==> src/rtl/key_repeat.sv <==
// Converts a debounced key level into one-cycle press/release/auto-repeat strobes,
// with a long-press level and a wrapping count of accepted presses.
module key_repeat #(
  parameter int unsigned HOLD_CYCLES   = 50_000_000,
  parameter int unsigned REPEAT_CYCLES = 10_000_000,
  parameter int unsigned CNT_W         = 32,
  parameter logic        ACTIVE_LVL    = 1'b1
) (
  input  logic       clk,
  input  logic       rst_n,
  input  logic       en,
  input  logic       key_in,
  output logic       press,
  // Release strobe; named key_release because "release" is a reserved word.
  output logic       key_release,
  output logic       rpt,
  output logic       step,
  output logic       long_press,
  output logic [7:0] press_count
);

  typedef enum logic [1:0] {
    IDLE   = 2'd0,
    HELD   = 2'd1,
    REPEAT = 2'd2
  } state_t;

  localparam logic [CNT_W-1:0] HOLD_LAST   = CNT_W'(HOLD_CYCLES - 1);
  localparam logic [CNT_W-1:0] REPEAT_LAST = CNT_W'(REPEAT_CYCLES - 1);

  state_t           state_q, state_d;
  logic [CNT_W-1:0] cnt_q, cnt_d;
  logic             key_q, key_d;
  logic             ready_q, ready_d;
  logic             press_q, press_d;
  logic             release_q, release_d;
  logic             rpt_q, rpt_d;
  logic             step_q, step_d;
  logic             long_press_q, long_press_d;
  logic [7:0]       press_count_q, press_count_d;

  logic act;
  logic act_q;

  assign act   = (key_in == ACTIVE_LVL);
  assign act_q = (key_q == ACTIVE_LVL);

  always_comb begin
    state_d       = state_q;
    cnt_d         = cnt_q;
    key_d         = key_in;
    ready_d       = 1'b1;
    press_d       = 1'b0;
    release_d     = 1'b0;
    rpt_d         = 1'b0;
    step_d        = 1'b0;
    long_press_d  = long_press_q;
    press_count_d = press_count_q;

    if (!en) begin
      state_d      = IDLE;
      cnt_d        = '0;
      long_press_d = 1'b0;
    end else begin
      case (state_q)
        IDLE: begin
          cnt_d        = '0;
          long_press_d = 1'b0;
          // ready_q masks the first edge after reset, while key_q is still
          // reloading, so a key held through reset is not seen as a new press.
          if (act && !act_q && ready_q) begin
            state_d       = HELD;
            press_d       = 1'b1;
            step_d        = 1'b1;
            press_count_d = press_count_q + 8'd1;
          end
        end
        HELD: begin
          if (!act) begin
            state_d   = IDLE;
            release_d = 1'b1;
            cnt_d     = '0;
          end else if (cnt_q == HOLD_LAST) begin
            state_d      = REPEAT;
            cnt_d        = '0;
            rpt_d        = 1'b1;
            step_d       = 1'b1;
            long_press_d = 1'b1;
          end else begin
            cnt_d = cnt_q + 1'b1;
          end
        end
        REPEAT: begin
          if (!act) begin
            state_d      = IDLE;
            release_d    = 1'b1;
            long_press_d = 1'b0;
            cnt_d        = '0;
          end else if (cnt_q == REPEAT_LAST) begin
            cnt_d  = '0;
            rpt_d  = 1'b1;
            step_d = 1'b1;
          end else begin
            cnt_d = cnt_q + 1'b1;
          end
        end
        default: begin
          state_d      = IDLE;
          cnt_d        = '0;
          long_press_d = 1'b0;
        end
      endcase
    end
  end

  always_ff @(posedge clk or negedge rst_n) begin
    if (!rst_n) begin
      state_q       <= IDLE;
      cnt_q         <= '0;
      key_q         <= ~ACTIVE_LVL;
      ready_q       <= 1'b0;
      press_q       <= 1'b0;
      release_q     <= 1'b0;
      rpt_q         <= 1'b0;
      step_q        <= 1'b0;
      long_press_q  <= 1'b0;
      press_count_q <= 8'd0;
    end else begin
      state_q       <= state_d;
      cnt_q         <= cnt_d;
      key_q         <= key_d;
      ready_q       <= ready_d;
      press_q       <= press_d;
      release_q     <= release_d;
      rpt_q         <= rpt_d;
      step_q        <= step_d;
      long_press_q  <= long_press_d;
      press_count_q <= press_count_d;
    end
  end

  assign press       = press_q;
  assign key_release = release_q;
  assign rpt         = rpt_q;
  assign step        = step_q;
  assign long_press  = long_press_q;
  assign press_count = press_count_q;

endmodule

==> config.mk <==
export PLATFORM = ihp-sg13g2
export DESIGN_NAME = key_repeat
export DESIGN_NICKNAME = d
export VERILOG_FILES = /design/src/rtl/key_repeat.sv
export SDC_FILE = /design/constraint.sdc
export NUM_CORES = 1
export LEC_CHECK = 0
export BUFFER_PORTS_ARGS = -buffer_cell sg13g2_buf_2
export CAP_MARGIN = 20
export CORE_ASPECT_RATIO = 1.2
export CORE_MARGIN = 22
export CORE_UTILIZATION = 40
export CTS_CLUSTER_DIAMETER = 200
export DETAILED_ROUTE_END_ITERATION = 16
export MAX_ROUTING_LAYER = Metal4
export SLEW_MARGIN = 15
export SYNTH_ARGS = -nofsm -noshare
export SYNTH_HDL_FRONTEND = slang
export SYNTH_SLANG_ARGS = --single-unit
==> constraint.sdc <==
create_clock -name clk -period 1.79 [get_ports clk]
set_input_delay 0.179 -clock clk [delete_from_list [all_inputs] [get_ports clk]]
set_output_delay 0.179 -clock clk [all_outputs]
set_load 0.05 [all_outputs]
# Yosys cells after proc, flatten, opt, wreduce, memory -nomap -nowiden
# Cells that the tools add are included.
# totals
input_bits	4
wordCells	60
reg_bits	49
# classes
n_mux	31
n_addsub	2
eq_ne	9
reduce_logical	8
# op_table
operator	n
$mux 32	5
$pmux 32 s2	1
$add 32x1->32 const B	1
$eq 32x24->1 const B	1
$eq 32x26->1 const B	1
$mux 1	16
$ne 3x3->1 const B	4
$mux 2	5
$reduce_and 3->1	3
$add 8x1->8 const B	1
$pmux 2 s3	1
$ne 4x4->1 const B	1
$pmux 1 s2	2
$pmux 1 s3	1
$eq 2x1->1 const B	1
$eq 2x2->1 const B	1
$logic_and 1x1->1	2
$logic_not 2->1	1
$reduce_or 2->1	1
$logic_not 1->1	1

# Depth between registers and ports, before layout
# Gate-level depths: netlist (run 1).
# logic_depth
ltp_word	6
depth_mapped	6
mapped_depth_nobuf	5

# Worst setup path before layout (run 1)
# OpenSTA, ideal clock, no wires.
# synth_path
path_kind	register to register
startpoint	register cnt_q[0]
endpoint	register cnt_q[25]
arrival_time_ns	1.184
period_less_slack_ns	1.306
path_buffers	1
t_required_ns	1.668
stages_incl_launch_ff	7
path_slack_ns	0.484
path_cell_list	dfrbpq_1 > nand4_1 > nor4_2 > buf_8 > nand4_1 > xnor2_1 > nor2_2
# synth_via
elab_chain_cells	5
word_cells_on_any_way	9
classes_between	1 x add/sub; 2 x eq/ne; 6 x mux
# synth_lines
element	line	source
start: declaration	32	logic [CNT_W-1:0] cnt_q, cnt_d;
start signal: assignment	130	cnt_q <= cnt_d;
$add 32x1->32, or another cell as far along	90, 104	
$mux 32, on equally long branches	99, 83	
$mux 32, on equally long branches	94, 79	
$pmux 32 s2 (*)	65	case (state_q)
$mux 32 (*)	60	if (!en) begin
named net cnt_d[25]	32	
# Mark *: on every way through the listed nets, which the timed path passes. The rest lies on a longest branch.
# A chain may end at the register's enable or synchronous reset.

# Worst setup path after layout (run 1)
# layout_path
startpoint	register cnt_q[12]
endpoint	register cnt_q[15]
# The elaborated chain is that of the path after synthesis.

==> results of run 1 <==
==> cell families (layout without fill, tap and decap cells) <==
logic type | count (synthesis) | in the layout | synth area share [%]
xor+xnor | 39 | 39 | 13.2
simple gates | 118 | 118 | 26.1
flops | 49 | 49 | 56.0
buf+inv | 12 | 52 | 2.16
other cells | 1 | 1 | 0.169
compound gates | 10 | 10 | 2.37
==> where the power goes <==
part           switching (mW)  internal [mW]
logic                   0.127         0.0507
clock network           0.246          0.197
registers              0.0281           1.54
total                   0.401           1.79
==> flip-flops by register name (all words and copies together) (netlist names) <==
register	flops
step	1
long_press	1
state_q	2
press	1
press_count	8
rpt	1
cnt_q	32
key_release	1
act_q	1
ready_q	1
==> worst register-to-register path, delay by kind of cell (launching register included) <==
kind / cells / stage delay (ps)
and+or+nand+nor: 4 / 780
AOI/OAI and AO/OA: 1 / 300
DFF: 1 / 250
==> routing by layer <==
metal	GRT usage, %	vias to the layer above
Metal1	-	897
Metal4	0	0
Metal3	6.71	22
Metal5	-	-
Metal2	10.6	749
==> placed cells by master, fill, tap and decap left out, types with 2 or more instances in the layout <==
cell type / n
nor4_2: 3
nand2_1: 11
and2_1: 8
buf_4: 9
nor4_1: 5
nor2b_1: 6
and3_1: 3
nor2_1: 33
a21oi_1: 4
inv_1: 13
o21ai_1: 2
a21o_1: 2
or4_1: 2
nand2b_1: 2
nor3_1: 3
and4_1: 4
dfrbpq_1: 49
a22oi_1: 2
xor2_1: 24
nand4_1: 16
buf_2: 16
nor2_2: 3
buf_1: 14
nand3_1: 17
xnor2_1: 15
==> area by class of cell <==
cell class | count | share of cell area, %
clock buffer | 9 | 2.81
clock inverter | 7 | 0.821
inverter | 6 | 0.703
multi-input combinational | 167 | 38.5
sequential | 49 | 51.7
tie | 1 | 0.156
timing repair buffer | 30 | 5.31
==> per-stage QoR <==
stage | setup slack [ps] | area [um2]
after global routing | 179 | 4640
after floorplan | 484 | 4290
after detailed placement | 343 | 4470
final | 346 | 4640
after CTS | 325 | 4640
after global placement | 377 | 4470
==> final timing paths <==
check | start | endpoint | cells past startpoint
max in group asynchronous | rst_n | cnt_q[21]$_DFF_PN0_ | 3
min in group asynchronous | rst_n | cnt_q[3]$_DFF_PN0_ | 1
hold reg to reg | press_count[7]$_DFFE_PN0P_ | press_count[7]$_DFFE_PN0P_ | 1
setup reg to reg | cnt_q[12]$_DFF_PN0_ | cnt_q[15]$_DFF_PN0_ | 5
hold / removal | key_in | act_q$_DFF_PN0_ | 1
setup / recovery | cnt_q[12]$_DFF_PN0_ | cnt_q[15]$_DFF_PN0_ | 5
==> reports/qor.csv, run 1 <==
stage,metric,value,unit
cells_and_area,area_growth,8.29,%
synthesis,synth_seq_cells,49,
grt,grt_pass1_wl,10100,um
worst_setup_path,path_cells,nand4_1 -> nor4_1 -> nand4_1 -> a22oi_1 -> nor2_1,
power,total_power,2.19,mW
synthesis,netlist_top_cells_area,"dfrbpq_1 (56%), xor2_1 (8.1%), nor2_1 (5.6%)",
floorplanning,dieArea,0.0218,mm2
worst_setup_path,path_class,reg -> reg,
place,dpl.cell_count,253,
cts,cts_num_sinks,49,
worst_setup_path,worstPathArrival,1560,ps
floorplanning,die_w,139,um
synthesis,ys_types,27,
floorplanning,fp-row-count,29,
power,vdd_drop_max,4.43,mV
worst_setup_path,rrSetupSlack,350,ps
synthesis,synth_ff_type,dfrbpq_1,
synthesis,synth_top_area_cell,dfrbpq_1,
floorplanning,initial_core_util,41.6,%
timing,setup_tns,0,ps
synthesis,synth_area,0.00429,mm2
floorplanning,core_area,0.0103,mm2
cells_and_area,fillers,593,
cells_and_area,final_util,45.0,%
cts,ctsHtreeMaxLevel,3,
cells_and_area,multiInputGateArea,0.00179,mm2
cts,cts_tree,done,
synthesis,avgSynthCellArea,18.7,um2
worst_setup_path,slowest_stage,a22oi_1,
drt,drt_iter0_drc,72,
floorplanning,io_pins,17,
floorplanning,tap_cells,0,
worst_setup_path,max_stage_delay,300,ps
power,powerDensity,472,mW/mm2
power,leakage,375,nW
worst_setup_path,crit_fanout,6,
cells_and_area,drive_gt1_share,11.5,%
drt,metal3_length,2880,um
drt,dr.pass1.iters,4,
timing,slew_headroom,88.0,%
place,hpwlAfterDp,4620,um
synthesis,netlist.area_leader.share,56.0,%
timing,period_needed,1440,ps
worst_setup_path,critPathCaptureType,flip-flop,
drt,metal2_length,3240,um
timing,drv_slew,0,
grt,grt_antenna_before_repair,0,
worst_setup_path,crit_top_cell,nand4_1,
outcome,status,"complete, no violations",
drt,wirelength,6220,um
timing,worst_slew_pin_slew,301,ps
cts,hold_buffers,0,
drt,vias_per_cell,6.20,
cts,cts_buffer_depth,2,
worst_setup_path,crit_buf_inv,0,
worst_setup_path,cp.required,1900,ps
cts,cts-resized-gates,0,
timing,post-route-period-util,80.7,%
timing,setup_violations,0,
drt,wl_metal4,102,um
timing,fmax,0.692,GHz
synthesis,yosysSeqAreaShare,56.0,%
timing,finalHoldViolations,0,
synthesis,synth.most_common_cell,dfrbpq_1,
drt,vias,1668,
drt,drc,0,
timing,finClkSkew,5.63,ps
synthesis,synth_nets,233,
place,gp_congestion,0.627,
drt,top_layer,Metal4,
grt,first_global_vias,1664,
worst_setup_path,cp_top_family,simple AND/OR/NAND/NOR gates,
synthesis,yosys_warnings,1,
synthesis,syn-instance-count,229,
cts,path_clk_slew,50,ps
cts,cts-root-buf,buf_4,
flow_run,cap_violations,0,
min_path,min_path_type,in -> reg,
cts,numCtsBuffers,9,
timing,holdWs,52.0,ps
drt,drt-wirelength-per-cell,23.1,um
timing,drv_fanout,0,
cts,cts_setup_buffers,0,
place,io_buffer_count,16,
drt,ant_nets,0,
cells_and_area,finalNonFillerCells,269,
cells_and_area,nNetsFinal,268,
floorplanning,die_y,157,um
grt,grt_overflow,0,
cts,clk_latency,240,ps
grt,grt_max_degree,9,
grt,track_usage,5.86,%
worst_setup_path,start_kind,flip-flop,
timing,rsz0062_at_grt,false,
cells_and_area,diodes,0,
cells_and_area,seqCellArea,0.00240,mm2
synthesis,synth_top_cells_by_count,"dfrbpq_1 (49), nor2_1 (33), xor2_1 (24), nand3_1 (17), nand4_1 (16)",
No activity file was read; power rests on OpenSTA's default activity.
==> run 2: changes to the inputs <==
Clock period 1.79 ns to 1.3 ns, I/O delays scaled along.
==> reports/qor.csv, run 2 (synthesis results as in run 1) <==
stage,metric,value,unit,change
worst_setup_path,path_class,reg -> reg,,
grt,grt_max_degree,9,,unchanged
cts,ctsHtreeMaxLevel,3,,unchanged
floorplanning,initial_core_util,41.6,%,unchanged
cts,numCtsBuffers,9,,unchanged
drt,wl_metal4,102,um,unchanged
drt,ant_nets,0,,unchanged
place,io_buffer_count,16,,unchanged
cts,path_clk_slew,50,ps,about the same
timing,finClkSkew,5.17,ps,-0.458 ps
worst_setup_path,start_kind,flip-flop,,
drt,dr.pass1.iters,4,,unchanged
timing,period_needed,1250,ps,-199 ps
drt,drt_iter0_drc,86,,+19%
cts,cts_num_sinks,49,,unchanged
cts,cts_buffer_depth,2,,unchanged
timing,holdWs,86.4,ps,+34.4 ps
cells_and_area,final_common_cell,dfrbpq_1,,
grt,grt_antenna_before_repair,0,,unchanged
cts,cts_tree,done,,
worst_setup_path,critPathCaptureType,flip-flop,,
power,vdd_drop_max,6.92,mV,+56%
drt,vias_per_cell,5.92,,-4.4%
worst_setup_path,worstPathArrival,1360,ps,-200 ps
worst_setup_path,max_stage_delay,200,ps,-100 ps
cells_and_area,fillers,583,,-1.7%
floorplanning,dieArea,0.0218,mm2,unchanged
cells_and_area,layout_common_cells,"dfrbpq_1 (42), buf_1 (36), nor2_1 (26), buf_2 (25), xor2_1 (24)",,
cells_and_area,multiInputGateArea,0.00185,mm2,+3.6%
timing,rsz0062_at_grt,true,,
cells_and_area,area_growth,18.4,%,
cts,clk_latency,240,ps,about the same
worst_setup_path,crit_fanout,6,,unchanged
cells_and_area,finalNonFillerCells,306,,+14%
timing,worst_slew_pin_slew,227,ps,-74.2 ps
min_path,min_path_type,in -> reg,,
worst_setup_path,crit_top_cell,nand4_1,,
grt,grt_overflow,0,,unchanged
timing,post-route-period-util,95.8,%,+15 points
worst_setup_path,rrSetupSlack,50,ps,-290 ps
timing,finalHoldViolations,0,,unchanged
grt,grt_pass1_wl,11000,um,+9.2%
timing,drv_fanout,0,,unchanged
cells_and_area,largest_reg_flops,32,,unchanged
floorplanning,core_area,0.0103,mm2,unchanged
timing,slew_headroom,90.9,%,+3.0 points
grt,track_usage,6.33,%,+0.46 points
power,leakage,351,nW,-6.4%
floorplanning,tap_cells,0,,unchanged
drt,metal2_length,3870,um,+20%
timing,fmax,0.803,GHz,+16%
drt,drc,0,,unchanged
cells_and_area,drive_gt1_share,20.9,%,+9.4 points
place,dpl.cell_count,281,,+11%
flow_run,cap_violations,0,,unchanged
cells_and_area,regMostFlops,cnt_q,,
worst_setup_path,path_cells,nand4_1 -> buf_2 -> nor4_2 -> buf_4 -> buf_1 -> nand4_1 -> xor2_1 -> nor2_1,,
drt,wirelength,6830,um,+9.8%
floorplanning,io_pins,17,,unchanged
cells_and_area,nNetsFinal,305,,+14%
grt,first_global_vias,1812,,+8.9%
power,powerDensity,596,mW/mm2,+26%
cells_and_area,seqCellArea,0.00241,mm2,+0.53%
timing,setup_violations,0,,unchanged
place,gp_congestion,0.624,,-0.53%
place,hpwlAfterDp,5020,um,+8.8%
floorplanning,fp-row-count,29,,unchanged
floorplanning,die_w,139,um,unchanged
drt,vias,1813,,+8.7%
floorplanning,die_y,157,um,unchanged
timing,drv_slew,0,,unchanged
drt,metal3_length,2850,um,-0.87%
cells_and_area,diodes,0,,unchanged
outcome,status,"complete, no violations",,
cts,cts-root-buf,buf_4,,
worst_setup_path,slowest_stage,dfrbpq_2,,
worst_setup_path,cp.required,1410,ps,-490 ps
drt,drt-wirelength-per-cell,22.3,um,-3.5%
==> run 2: path summary, 6_finish.rpt <==
kind,from,end,depth (start not counted)
max in group asynchronous,rst_n,press_count[1]$_DFFE_PN0P_,3
worst max-delay path,cnt_q[2]$_DFF_PN0_,cnt_q[24]$_DFF_PN0_,8
worst max register to register,cnt_q[2]$_DFF_PN0_,cnt_q[24]$_DFF_PN0_,8
worst min-delay path,en,key_release$_DFF_PN0_,3
worst min register to register,press_count[7]$_DFFE_PN0P_,press_count[7]$_DFFE_PN0P_,1
min in group asynchronous,rst_n,cnt_q[17]$_DFF_PN0_,1
==> run 2: repair_timing <==
item,in CTS,in global routing
pin swaps,2,13
setup buffers,1,7
setup endpoints to repair,3,33
hold buffers,1,0
hold endpoints to repair,1,0
gates resized for setup,1,21
==> run 2: routing by layer <==
layer	part of all wire [%]	GRT usage, %	up-vias
Metal1	-	-	980
Metal2	57	12.0	812
Metal3	42	6.82	21
Metal4	1.5	0	0
Metal5	0	-	-
==> run 2: where the power goes <==
part	switching [mW]	total, mW	internal [mW]
registers	0.0406	2.16	2.12
clock network	0.333	0.604	0.271
logic	0.182	0.257	0.0749
total	0.556	3.03	2.47
==> run 2: per-stage QoR <==
step / util (%) / power, mW / TNS [ps] / worst slack (ps) / area, um2
2_1_floorplan: - / 2.34 / 0 / 37.1 / 4290
5_1_grt: 49.2 / 3.13 / -190 / -39.0 / 5080
3_5_place_dp: 45.8 / 2.45 / -30.8 / -24.7 / 4730
4_1_cts: 47.8 / 3.04 / 0 / 4.04 / 4930
6_report: 49.2 / 3.03 / 0 / 54.5 / 5080
3_3_place_gp: 45.8 / 2.44 / 0 / 39.5 / 4730
==> run 2: critical path: cells and delay by family (launching register included) <==
family,cells,cell delay [ps]
buffers and inverters,3,370
XOR/XNOR,1,130
AND/OR/NAND/NOR,4,430
flip-flops,1,200
==> run 2: final cells by class <==
cell class              count  share of cell area (%)
flip-flops and latches     49                    47.5
multi-input cells         167                    36.5
repair buffers             67                    11.9
clock buffers               9                    2.57
clock inverters             7                   0.751
inverters                   6                   0.643
tie cells                   1                   0.143
==> run 3: changes to the inputs <==
Settings changed: ABC_AREA from default to 1, CORE_MARGIN 22 to 18.
==> reports/qor.csv, run 3 <==
stage,metric,value,unit,change
worst_setup_path,start_kind,flip-flop,,
synthesis,ys_types,25,,-7.4%
outcome,violations,setup timing,,
outcome,status,finished with violations,,
timing,drv_slew,0,,unchanged
cells_and_area,drive_gt1_share,20.9,%,-0.039 points
timing,drv_fanout,0,,unchanged
drt,metal3_length,2900,um,+1.5%
cells_and_area,regMostFlops,cnt_q,,
floorplanning,die_w,129,um,-6.8%
synthesis,syn-instance-count,259,,+13%
grt,gr-usage-metal2,15.8,%,+3.8 points
floorplanning,tap_cells,0,,unchanged
grt,grt_max_degree,9,,unchanged
grt,top_usage_layer,Metal2,,
place,pre_cts_slack,-393,ps,-369 ps
place,io_buffer_count,16,,unchanged
cts,clk_latency,240,ps,about the same
grt,grt_use_metal4,0,%,unchanged
worst_setup_path,crit_fanout,4,,-2
grt,grt_pass1_wl,12200,um,+11%
cts,cts_tree,done,,
timing,period_needed,1690,ps,+445 ps
synthesis,synth_area,0.00415,mm2,-3.1%
cells_and_area,fillers,597,,+2.4%
cells_and_area,nNetsFinal,387,,+27%
grt,first_global_vias,2118,,+17%
cts,cts_buffer_depth,2,,unchanged
floorplanning,die_y,148,um,-6.2%
timing,layout_setup_ws,-390,ps,-445 ps
worst_setup_path,r2r_start,cnt_q[2]$_DFF_PN0_,,
grt,grt_antenna_before_repair,0,,unchanged
timing,rsz0062_at_grt,true,,
synthesis,synth_nets,263,,+13%
power,total_power,2.96,mW,-2.2%
timing,slew_headroom,87.0,%,-4.0 points
drt,drc,0,,unchanged
timing,fmax,0.592,GHz,-26%
cts,path_clk_slew,50,ps,about the same
floorplanning,fp-row-count,29,,unchanged
power,vdd_drop_max,5.09,mV,-26%
place,gp_congestion,0.547,,-12%
cts,ctsHtreeMaxLevel,3,,unchanged
cells_and_area,diodes,0,,unchanged
min_path,min_path_type,in -> reg,,
timing,finalHoldViolations,0,,unchanged
drt,wirelength,7270,um,+6.6%
synthesis,yosysSeqAreaShare,57.8,%,+1.8 points
synthesis,synth_top_cells_by_count,"dfrbpq_1 (49), nor2_1 (46), inv_1 (43), nor3_1 (31), nand2_1 (19)",,
synthesis,synth_ff_type,dfrbpq_1,,
worst_setup_path,worstPathArrival,1810,ps,+450 ps
cts,numCtsBuffers,9,,unchanged
synthesis,avgSynthCellArea,16.0,um2,-14%
floorplanning,dieArea,0.0191,mm2,-13%
timing,worst_slew_pin_slew,327,ps,+99.7 ps
synthesis,netlist.area_leader.share,57.8,%,+1.8 points
synthesis,yosys_warnings,1,,unchanged
grt,grt_overflow,0,,unchanged
drt,drt-wirelength-per-cell,18.7,um,-16%
worst_setup_path,cp.required,1420,ps,about the same
timing,post-route-period-util,130,%,+34 points
cts,cts-root-buf,buf_4,,
timing,setup_tns,-4210,ps,-4210 ps
cells_and_area,layout_common_cells,"buf_1 (89), dfrbpq_1 (44), inv_1 (43), nor2_1 (40), nor3_1 (26)",,
drt,vias,2068,,+14%
power,leakage,319,nW,-9.1%
flow_run,cap_violations,0,,unchanged
drt,dr.pass1.iters,4,,unchanged
synthesis,synth_seq_cells,49,,unchanged
grt,gr-usage-metal3,7.90,%,+1.1 points
drt,ant_nets,0,,unchanged
floorplanning,initial_core_util,40.9,%,-0.66 points
synthesis,netlist_top_cells_area,"dfrbpq_1 (58%), nor2_1 (8.0%), nor3_1 (6.8%)",,
cells_and_area,multiInputGateArea,0.00161,mm2,-13%
synthesis,synth.most_common_cell,dfrbpq_1,,
floorplanning,io_pins,17,,unchanged
timing,setup_violations,27,,+27
drt,vias_per_cell,5.33,,-10%
timing,finClkSkew,6.96,ps,+1.79 ps
grt,track_usage,7.88,%,+1.6 points
worst_setup_path,path_class,reg -> reg,,
worst_setup_path,critPathLaunch,cnt_q[2]$_DFF_PN0_,,
drt,wl_metal4,122,um,+20%
min_path,whs_path_depth,3,,unchanged
cts,cts_num_sinks,49,,unchanged
synthesis,synth_top_area_cell,dfrbpq_1,,
drt,metal2_length,4250,um,+9.9%
power,powerDensity,550,mW/mm2,-7.8%
worst_setup_path,reg2reg_depth,13,,+5
cells_and_area,final_common_cell,buf_1,,
min_path,min-delay-start,en,,
floorplanning,core_area,0.0102,mm2,-1.5%
cells_and_area,area_growth,29.6,%,
place,hpwlAfterDp,5420,um,+8.0%
cells_and_area,seqCellArea,0.00241,mm2,-0.15%
drt,drt_iter0_drc,94,,+9.3%
worst_setup_path,critPathCaptureType,flip-flop,,
cells_and_area,largest_reg_flops,32,,unchanged
==> run 3: cell families (layout without fill, tap and decap cells) <==
| logic type | count (synthesis) | after routing | synth area share, % |
|---|---|---|---|
| simple gates | 144 | 144 | 30.7 |
| xor+xnor | 7 | 7 | 2.45 |
| compound gates | 13 | 13 | 2.88 |
| other cells | 1 | 1 | 0.175 |
| buf+inv | 45 | 174 | 5.98 |
| flops | 49 | 49 | 57.8 |
==> run 3: repair_timing <==
| action | 4_1_cts | 5_1_grt |
|---|---|---|
| endpoints found under the hold margin | 1 | 0 |
| hold buffers | 1 | 0 |
| gates resized for setup | 20 | 29 |
| setup buffers | 37 | 7 |
| setup endpoints to repair | 21 | 35 |
| cloned | 0 | 0 |
| pin swaps | 2 | 5 |
==> run 3: metal layers <==
layer / part of all wire (%) / vias to the layer above
Metal4: 1.7 / 0
Metal5: 0 / -
Metal1: - / 1140
Metal2: 58 / 908
Metal3: 40 / 20
==> run 3: path summary, 6_finish.rpt <==
kind                                              end  slack (ps)
setup / recovery                  cnt_q[31]$_DFF_PN0_        -390
hold / removal                  key_release$_DFF_PN0_         110
setup reg to reg                  cnt_q[31]$_DFF_PN0_        -390
hold reg to reg            press_count[7]$_DFFE_PN0P_         280
max in group asynchronous  press_count[3]$_DFFE_PN0P_         880
min in group asynchronous  press_count[5]$_DFFE_PN0P_         310
==> run 3: per-stage QoR <==
stage | area (um2) | util [%] | cells | hold slack (ps)
detailed placement | 4920 | 48.5 | 358 | 254
floorplan | 4170 | - | 259 | 162
CTS | 5300 | 52.2 | 391 | 72.5
finish | 5380 | 53.0 | 388 | 106
global placement | 4920 | 48.5 | 358 | 256
global route | 5380 | 53.0 | 388 | 78.0
==> run 3: cell type report <==
class	instances	share of cell area, %
clock buffers	9	2.43
clock inverters	7	0.708
tie cells	1	0.135
repair buffers	115	17.3
flip-flops and latches	49	44.8
inverters	43	4.72
multi-input cells	164	30.0
==> run 3: worst max-delay path: stages (launching register included) <==
cell	delay, ps
dfrbpq_2	200
inv_4	30
nor3_2	100
nand4_1	150
nor3_2	130
nand4_1	130
nor3_2	110
nand3_1	120
nor3_2	100
nand3_1	120
nor3_2	160
nand2_2	90
nand2b_2	30
nor2b_2	90
==> run 3: power by group <==
part	internal, mW	switching [mW]
Sequential	2.11	0.0363
Combinational	0.0660	0.142
Clock	0.271	0.335
Total	2.45	0.513
